File: src/rtl/dnn_norm_pkg.sv
// Shared defaults and constant helpers for the streaming feature normaliser.
package dnn_norm_pkg;
  localparam int DEF_IN_W    = 26;
  localparam int DEF_OUT_W   = 13;
  localparam int DEF_VEC_LEN = 12;
  localparam int DEF_COEF_W  = 16;
  localparam int DEF_SHIFT   = 14;
  localparam int DEF_IDX_W   = 8;

  function automatic longint clip_hi(input int out_w);
    return (64'sd1 <<< (out_w - 1)) - 64'sd1;
  endfunction

  function automatic longint clip_lo(input int out_w);
    return -(64'sd1 <<< (out_w - 1));
  endfunction

  // Half-LSB of the scaled product, added before the arithmetic shift (round half up).
  function automatic longint rnd_const(input int shift);
    return 64'sd1 <<< (shift - 1);
  endfunction
endpackage

File: src/rtl/dnn_norm_stream_if.sv
// Sample stream, coefficient write port and status outputs of the normaliser.
interface dnn_norm_stream_if
  import dnn_norm_pkg::*;
#(
  parameter int IN_W   = DEF_IN_W,
  parameter int OUT_W  = DEF_OUT_W,
  parameter int COEF_W = DEF_COEF_W,
  parameter int IDX_W  = DEF_IDX_W
);
  logic                     dv_i;
  logic signed [IN_W-1:0]   vec_i;
  logic                     mode_i;
  logic                     coef_we_i;
  logic [IDX_W-1:0]         coef_addr_i;
  logic signed [IN_W-1:0]   coef_mean_i;
  logic signed [COEF_W-1:0] coef_scale_i;
  logic                     dv_o;
  logic signed [OUT_W-1:0]  vec_o;
  logic [IDX_W-1:0]         index_o;
  logic                     last_o;
  logic                     sat_o;
  logic                     partial_o;

  modport master (
    output dv_i, vec_i, mode_i, coef_we_i, coef_addr_i, coef_mean_i, coef_scale_i,
    input  dv_o, vec_o, index_o, last_o, sat_o, partial_o
  );
  modport slave (
    input  dv_i, vec_i, mode_i, coef_we_i, coef_addr_i, coef_mean_i, coef_scale_i,
    output dv_o, vec_o, index_o, last_o, sat_o, partial_o
  );
endinterface

File: src/rtl/dnn_norm_coef_rf.sv
// Per-index {mean, scale} register file: one write port, one combinational read port.
module dnn_norm_coef_rf
  import dnn_norm_pkg::*;
#(
  parameter int VEC_LEN = DEF_VEC_LEN,
  parameter int IN_W    = DEF_IN_W,
  parameter int COEF_W  = DEF_COEF_W,
  parameter int SHIFT   = DEF_SHIFT,
  parameter int IDX_W   = DEF_IDX_W
) (
  input  logic                     clk,
  input  logic                     rst_n,
  input  logic                     we,
  input  logic [IDX_W-1:0]         waddr,
  input  logic signed [IN_W-1:0]   wmean,
  input  logic signed [COEF_W-1:0] wscale,
  input  logic [IDX_W-1:0]         raddr,
  output logic signed [IN_W-1:0]   rmean,
  output logic signed [COEF_W-1:0] rscale
);
  localparam int EW = IN_W + COEF_W;
  // Identity entry: mean 0 in the upper field, unity scale in the lower field.
  localparam logic [EW-1:0] RST_ENT = EW'(1) << SHIFT;

  logic [VEC_LEN-1:0][EW-1:0] rf_q;
  logic [EW-1:0]              rd_ent;

  // Addresses at or beyond VEC_LEN match no entry, so such writes drop out.
  always_ff @(posedge clk or negedge rst_n) begin
    if (!rst_n) begin
      for (int i = 0; i < VEC_LEN; i++) rf_q[i] <= RST_ENT;
    end else if (we) begin
      for (int i = 0; i < VEC_LEN; i++)
        if (waddr == IDX_W'(i)) rf_q[i] <= {wmean, wscale};
    end
  end

  always_comb begin
    rd_ent = '0;
    for (int i = 0; i < VEC_LEN; i++)
      if (raddr == IDX_W'(i)) rd_ent = rf_q[i];
  end

  assign rmean  = $signed(rd_ent[COEF_W +: IN_W]);
  assign rscale = $signed(rd_ent[COEF_W-1:0]);
endmodule

File: src/rtl/dnn_norm_stream.sv
// Streaming per-element normaliser: index counter, 3-stage subtract/multiply/round-clip
// datapath, and frame flags (last, sat, partial).
module dnn_norm_stream
  import dnn_norm_pkg::*;
#(
  parameter int IN_W    = DEF_IN_W,
  parameter int OUT_W   = DEF_OUT_W,
  parameter int VEC_LEN = DEF_VEC_LEN,
  parameter int COEF_W  = DEF_COEF_W,
  parameter int SHIFT   = DEF_SHIFT,
  parameter int IDX_W   = DEF_IDX_W
) (
  input logic             clk,
  input logic             rst_n,
  dnn_norm_stream_if.slave bus
);
  localparam int STAGES = 3;
  localparam int DW     = IN_W + 1;
  localparam int PW     = IN_W + 1 + COEF_W;
  localparam logic signed [PW-1:0]     RND      = PW'(rnd_const(SHIFT));
  localparam logic signed [PW-1:0]     HI       = PW'(clip_hi(OUT_W));
  localparam logic signed [PW-1:0]     LO       = PW'(clip_lo(OUT_W));
  localparam logic [IDX_W-1:0]         LAST_IDX = IDX_W'(VEC_LEN - 1);
  localparam logic signed [COEF_W-1:0] UNITY    = COEF_W'(1) << SHIFT;

  logic [IDX_W-1:0]         idx_q;
  logic [STAGES:0]          vld_pipe;
  logic signed [IN_W-1:0]   rf_mean, mean_s;
  logic signed [COEF_W-1:0] rf_scale, scale_s;

  logic signed [DW-1:0]     diff_q;
  logic signed [COEF_W-1:0] scale_q;
  logic [IDX_W-1:0]         idx1_q, idx2_q;
  logic signed [PW-1:0]     prod_q;

  logic signed [PW-1:0]     sum_c, shr_c;
  logic                     over_c, under_c;
  logic signed [OUT_W-1:0]  clip_c;

  logic signed [OUT_W-1:0]  vec_q;
  logic [IDX_W-1:0]         index_q;
  logic                     last_q, sat_q;

  dnn_norm_coef_rf #(
    .VEC_LEN(VEC_LEN), .IN_W(IN_W), .COEF_W(COEF_W), .SHIFT(SHIFT), .IDX_W(IDX_W)
  ) u_coef_rf (
    .clk    (clk),
    .rst_n  (rst_n),
    .we     (bus.coef_we_i),
    .waddr  (bus.coef_addr_i),
    .wmean  (bus.coef_mean_i),
    .wscale (bus.coef_scale_i),
    .raddr  (idx_q),
    .rmean  (rf_mean),
    .rscale (rf_scale)
  );

  // Any idle cycle mid-frame aborts the frame; the counter restarts at 0.
  always_ff @(posedge clk or negedge rst_n) begin
    if (!rst_n)                          idx_q <= '0;
    else if (bus.dv_i && idx_q != LAST_IDX) idx_q <= idx_q + 1'b1;
    else                                 idx_q <= '0;
  end

  assign bus.partial_o = ~bus.dv_i & (idx_q != '0);

  // Bypass behaves as identity coefficients, selected per sample.
  assign mean_s  = bus.mode_i ? rf_mean  : '0;
  assign scale_s = bus.mode_i ? rf_scale : UNITY;
  assign vld_pipe[0] = bus.dv_i;

  always_ff @(posedge clk or negedge rst_n) begin
    if (!rst_n) begin
      vld_pipe[STAGES:1] <= '0;
      diff_q  <= '0;
      scale_q <= '0;
      idx1_q  <= '0;
      prod_q  <= '0;
      idx2_q  <= '0;
    end else begin
      vld_pipe[STAGES:1] <= vld_pipe[STAGES-1:0];
      if (vld_pipe[0]) begin
        diff_q  <= {bus.vec_i[IN_W-1], bus.vec_i} - {mean_s[IN_W-1], mean_s};
        scale_q <= scale_s;
        idx1_q  <= idx_q;
      end
      if (vld_pipe[1]) begin
        prod_q <= {{COEF_W{diff_q[DW-1]}}, diff_q} * {{DW{scale_q[COEF_W-1]}}, scale_q};
        idx2_q <= idx1_q;
      end
    end
  end

  always_comb begin
    sum_c   = prod_q + RND;
    shr_c   = sum_c >>> SHIFT;
    over_c  = shr_c > HI;
    under_c = shr_c < LO;
    clip_c  = shr_c[OUT_W-1:0];
    if (over_c)  clip_c = HI[OUT_W-1:0];
    if (under_c) clip_c = LO[OUT_W-1:0];
  end

  // vec_o holds between samples; the side-band flags fall to 0.
  always_ff @(posedge clk or negedge rst_n) begin
    if (!rst_n) begin
      vec_q   <= '0;
      index_q <= '0;
      last_q  <= 1'b0;
      sat_q   <= 1'b0;
    end else begin
      if (vld_pipe[2]) vec_q <= clip_c;
      index_q <= vld_pipe[2] ? idx2_q : '0;
      last_q  <= vld_pipe[2] & (idx2_q == LAST_IDX);
      sat_q   <= vld_pipe[2] & (over_c | under_c);
    end
  end

  assign bus.dv_o    = vld_pipe[STAGES];
  assign bus.vec_o   = vec_q;
  assign bus.index_o = index_q;
  assign bus.last_o  = last_q;
  assign bus.sat_o   = sat_q;
endmodule

File: src/flat_wrapper.sv
// flat-port wrapper written by rule: the top's interface ports become plain ports
module dnn_norm_stream_flat import dnn_norm_pkg::*;
#(
  parameter int IN_W    = DEF_IN_W,
  parameter int OUT_W   = DEF_OUT_W,
  parameter int VEC_LEN = DEF_VEC_LEN,
  parameter int COEF_W  = DEF_COEF_W,
  parameter int SHIFT   = DEF_SHIFT,
  parameter int IDX_W   = DEF_IDX_W
)
  (clk, rst_n, bus_dv_i, bus_vec_i, bus_mode_i, bus_coef_we_i, bus_coef_addr_i, bus_coef_mean_i, bus_coef_scale_i, bus_dv_o, bus_vec_o, bus_index_o, bus_last_o, bus_sat_o, bus_partial_o);
  dnn_norm_stream_if #(.IN_W(IN_W), .OUT_W(OUT_W), .COEF_W(COEF_W), .IDX_W(IDX_W)) bus_i ();
  input logic clk;
  input logic rst_n;
  input wire logic [$bits(bus_i.dv_i)-1:0] bus_dv_i;
  input wire logic [$bits(bus_i.vec_i)-1:0] bus_vec_i;
  input wire logic [$bits(bus_i.mode_i)-1:0] bus_mode_i;
  input wire logic [$bits(bus_i.coef_we_i)-1:0] bus_coef_we_i;
  input wire logic [$bits(bus_i.coef_addr_i)-1:0] bus_coef_addr_i;
  input wire logic [$bits(bus_i.coef_mean_i)-1:0] bus_coef_mean_i;
  input wire logic [$bits(bus_i.coef_scale_i)-1:0] bus_coef_scale_i;
  output wire logic [$bits(bus_i.dv_o)-1:0] bus_dv_o;
  output wire logic [$bits(bus_i.vec_o)-1:0] bus_vec_o;
  output wire logic [$bits(bus_i.index_o)-1:0] bus_index_o;
  output wire logic [$bits(bus_i.last_o)-1:0] bus_last_o;
  output wire logic [$bits(bus_i.sat_o)-1:0] bus_sat_o;
  output wire logic [$bits(bus_i.partial_o)-1:0] bus_partial_o;
  assign bus_i.dv_i = bus_dv_i;
  assign bus_i.vec_i = bus_vec_i;
  assign bus_i.mode_i = bus_mode_i;
  assign bus_i.coef_we_i = bus_coef_we_i;
  assign bus_i.coef_addr_i = bus_coef_addr_i;
  assign bus_i.coef_mean_i = bus_coef_mean_i;
  assign bus_i.coef_scale_i = bus_coef_scale_i;
  assign bus_dv_o = bus_i.dv_o;
  assign bus_vec_o = bus_i.vec_o;
  assign bus_index_o = bus_i.index_o;
  assign bus_last_o = bus_i.last_o;
  assign bus_sat_o = bus_i.sat_o;
  assign bus_partial_o = bus_i.partial_o;
  dnn_norm_stream #(.IN_W(IN_W), .OUT_W(OUT_W), .VEC_LEN(VEC_LEN), .COEF_W(COEF_W), .SHIFT(SHIFT), .IDX_W(IDX_W)) u_core (.clk(clk), .rst_n(rst_n), .bus(bus_i));
endmodule
File: config.mk
export PLATFORM = asap7
export DESIGN_NAME = dnn_norm_stream_flat
export DESIGN_NICKNAME = d
export VERILOG_FILES = /design/src/rtl/dnn_norm_pkg.sv /design/src/rtl/dnn_norm_stream_if.sv /design/src/rtl/dnn_norm_coef_rf.sv /design/src/rtl/dnn_norm_stream.sv /design/src/flat_wrapper.sv
export SDC_FILE = /design/constraint.sdc
export NUM_CORES = 2
export LEC_CHECK = 0
export ABC_AREA = 1
export BUFFER_PORTS_ARGS = -buffer_cell BUFx2_ASAP7_75t_R
export CAP_MARGIN = 20
export CORE_MARGIN = 2
export CORE_UTILIZATION = 43
export CORNER = WC
export DETAILED_ROUTE_END_ITERATION = 10
export PLACE_DENSITY_LB_ADDON = 0.15
export SLEW_MARGIN = 20
export SYNTH_ARGS = -nofsm -noshare
export SYNTH_HDL_FRONTEND = slang
export SYNTH_HIERARCHICAL = 1
export SYNTH_MINIMUM_KEEP_SIZE = 0
export SYNTH_SLANG_ARGS = --single-unit
File: constraint.sdc
# times in ps, capacitances in fF
create_clock -name clk -period 1995 [get_ports clk]
set_clock_uncertainty 20 [all_clocks]
set_input_delay 399 -clock clk [delete_from_list [all_inputs] [get_ports clk]]
set_output_delay 399 -clock clk [all_outputs]
set_load 3 [all_outputs]
==> impl_metrics.toml <==
[synth]
synth_top_area_share_pct = 32.9
synthSimpleGateAreaFrac_pct = 25.5
ys_seq_area_share_pct = 32.9
synth_top_area_cell = "DFFASRHQNx1"
ys_top_cells_by_area = "DFFASRHQNx1 33%, NOR2x1 12%, FAx1 11%, INVx1 7.5%, AO21x1 6.9%"
syn_inst = 5786
synth_cell_type_count = 46
synth_compound_area_share_pct = 15.0
synth_xor_area_share_pct = 4.17
syn_area_sq_um = 723
synth_seq_cells = 627
synth_comb_area_leader = "simple AND/OR/NAND/NOR gates"
synth-adder-area-share_pct = 11.3
syn_avg_cell_area_sq_um = 0.125
yosysWarnings = 34

[route]
wl_per_cell_um = 2.32
vias = 46080
ant_nets = 0
viasPerCell = 6.83
drc = 0
wirelength_um = 15700
drt_iter0_markers = 1192
drt_pass1_iterations = 6

[sta]
max_freq_ghz = 0.571
hold_violations = 0
tns_ps = 0
slew_violations = 0
min_period_ps = 1750
rsz0062_at_grt = "false"
relSlewSlack_pct = 18.4
fin_crit_sh_pct = 87.7
setup_viol = 0
tightest_slew_ps = 261

[global_route]
grt-ovfl-total = 0
grt_usage_pct = 9.36
grt_pass1_wl_um = 24300
grt_pass1_vias = 42177
grt_max_degree = 85

[cts]
postCtsResizedCells = 0
tritoncts = "built"
path_clk_slew_ps = 25
htreeDepth = 2
clock_latency_ps = 146
clk_path_buf_depth = 3
numCtsBuffers = 41
cts_root_buf = "BUFx8"
cts.sinks = 627
cts_hold_buf = 0
post-cts-setup-buffers = 0

[worst_hold_path]
hold_path_depth = 1
hp-class = "reg2reg"

[worst_setup_path]
r2r_slack_ps = 245
reg2reg_to = "u_core/diff_q[25]$_DFFE_PN0P_"
required_ps = 2082
crit_start = "u_core/idx_q[3]$_DFF_PN0_"
path_max_fanout = 31
path_depth = 37
slowest_delay_ps = 132
arrival_ps = 1837
critPathTopFamily = "adder cells"
endpoint_kind = "register"
r2r-start = "u_core/idx_q[3]$_DFF_PN0_"
worstSetupPathType = "reg2reg"
worstSetupStartpointType = "register"
cp_num_buf_inv = 8
worstRegToRegCells = 37
critPathSlowestCell = "INVx1"
endpoint = "u_core/diff_q[25]$_DFFE_PN0P_"

[finish]
final-instance-count-excl-fill = 6749
n_antenna_cell = 0
fin_nets = 6820
drive_gt1_share_pct = 15.2
syn2layout_area_growth_pct = 6.68

[die]
core_sq_mm = 0.00167
fp-row-count = 151
dieArea_sq_mm = 0.00203
die_width_um = 45.0
floorplan.initialDensity_pct = 43.3
io_pins = 106
die_h_um = 45.0

[place]
hpwl_um = 11900
post-place-cells = 6671
routabilityCongestion = 0.580
port_buffers = 105

[status]
run_status = "complete, no violations"

[job]
drv_cap = 0
## layout make-up
cell class,count,area (sq um)
fillers,8878,897
multi-input cells,3583,404
inverters,1250,54.8
repair buffers,214,19.0
tie cells,627,27.4
well taps,378,11.0
flip-flops and latches,627,238
clock buffers,60,15.3
clock inverters,10,1.81
## worst min path at each step
stage,startpoint,endpoint,slack [ps]
floorplan,u_core/idx1_q[2]$_DFFE_PN0P_,u_core/idx2_q[2]$_DFFE_PN0P_,62
global placement,u_core/diff_q[16]$_DFFE_PN0P_,u_core/diff_q[16]$_DFFE_PN0P_,62
detailed placement,u_core/diff_q[16]$_DFFE_PN0P_,u_core/diff_q[16]$_DFFE_PN0P_,63
CTS,u_core/diff_q[16]$_DFFE_PN0P_,u_core/diff_q[16]$_DFFE_PN0P_,63
global route,u_core/diff_q[16]$_DFFE_PN0P_,u_core/diff_q[16]$_DFFE_PN0P_,65
finish,u_core/diff_q[16]$_DFFE_PN0P_,u_core/diff_q[16]$_DFFE_PN0P_,62
## per-stage QoR
step | cell area [sq um] | hold WS (ps) | utilization, % | worst slack (ps)
2_1_floorplan | 750 | 62.4 | - | 365
3_3_place_gp | 752 | 62.2 | 45.1 | 245
3_5_place_dp | 752 | 62.9 | 45.1 | 246
4_1_cts | 769 | 62.7 | 46.1 | 231
5_1_grt | 771 | 64.9 | 46.2 | 158
6_report | 771 | 62.0 | 46.2 | 245
## flip-flops by register name, summed over array words and instances, names as in the netlist
register / cells
u_core/bus.dv_o: 1
u_core/bus.index_o: 8
u_core/bus.last_o: 1
u_core/bus.sat_o: 1
u_core/bus.vec_o: 13
u_core/diff_q: 27
u_core/idx1_q: 8
u_core/idx2_q: 8
u_core/idx_q: 8
u_core/prod_q: 30
u_core/scale_q: 16
u_core/u_coef_rf/rf_q: 504
u_core/vld_pipe: 2
## layer usage
metal / global-route usage (%) / vias to the layer above / routed length [um]
M7: 0 / - / 0
M6: 0 / 0 / 0
M5: 0.954 / 0 / 220
M4: 1.71 / 143 / 1190
M3: 19.5 / 1936 / 7890
M2: 23.3 / 27062 / 6390
M1: - / 16939 / -
## cells in the mapped netlist (all sizes together)
| cell | count |
|---|---|
| NAND2 | 445 |
| AOI22 | 14 |
| AND3 | 36 |
| XNOR2 | 35 |
| AOI211 | 33 |
| OR4 | 4 |
| NOR3 | 41 |
| OA21 | 208 |
| AOI21 | 84 |
| AO22 | 17 |
| OR5 | 1 |
| NOR2 | 994 |
| OAI21 | 116 |
| OR3 | 17 |
| BUF | 324 |
| FA | 395 |
| XOR2 | 152 |
| OR2 | 10 |
| OAI22 | 4 |
| AO32 | 6 |
| INV | 1250 |
| AOI221 | 7 |
| AND4 | 10 |
| TIEHI | 2 |
| AO21 | 573 |
| AND2 | 229 |
| AND5 | 1 |
| DFFASRHQN | 627 |
| AO221 | 4 |
| NAND3 | 138 |
| MAJ | 8 |
| OA211 | 1 |
## cell usage in the layout (no fill, tap or decap), types with 11 or more instances in the layout
master / n
TIEHIx1: 627
BUFx8: 14
INVx1: 1239
AO21x1: 573
OAI21x1: 116
XNOR2x2: 29
BUFx5: 20
OA21x2: 208
XOR2x2: 148
NAND3x1: 137
NOR3x1: 41
OR3x1: 16
NOR2x1: 973
BUFx3: 27
AND2x2: 227
AND3x1: 33
BUFx16f: 42
FAx1: 395
NOR2x2: 21
INVx2: 11
AO22x1: 17
BUFx2: 159
AOI21x1: 84
DFFASRHQNx1: 627
AOI22x1: 14
NAND2x1: 430
NAND2x2: 15
AOI211x1: 33
## worst register-to-register path: cells and delay by family, from the launching register on
family | cells | stage delay [ps]
adders and majority gates | 9 | 437
buffers and inverters | 8 | 405
and+or+nand+nor | 10 | 401
AOI/OAI and AO/OA | 10 | 337
DFF | 1 | 114
## logic make-up after synthesis
kind of cell             Yosys count
AO/OA/AOI/OAI                   1067
XOR/XNOR                         187
adder cells (fa/ha/maj)          403
buffers and inverters           1574
flip-flops                       627
other                              2
AND/OR/NAND/NOR                 1926
Power is not shown: default switching activity piles up to over one toggle a cycle in this logic, so the estimate is an artifact.
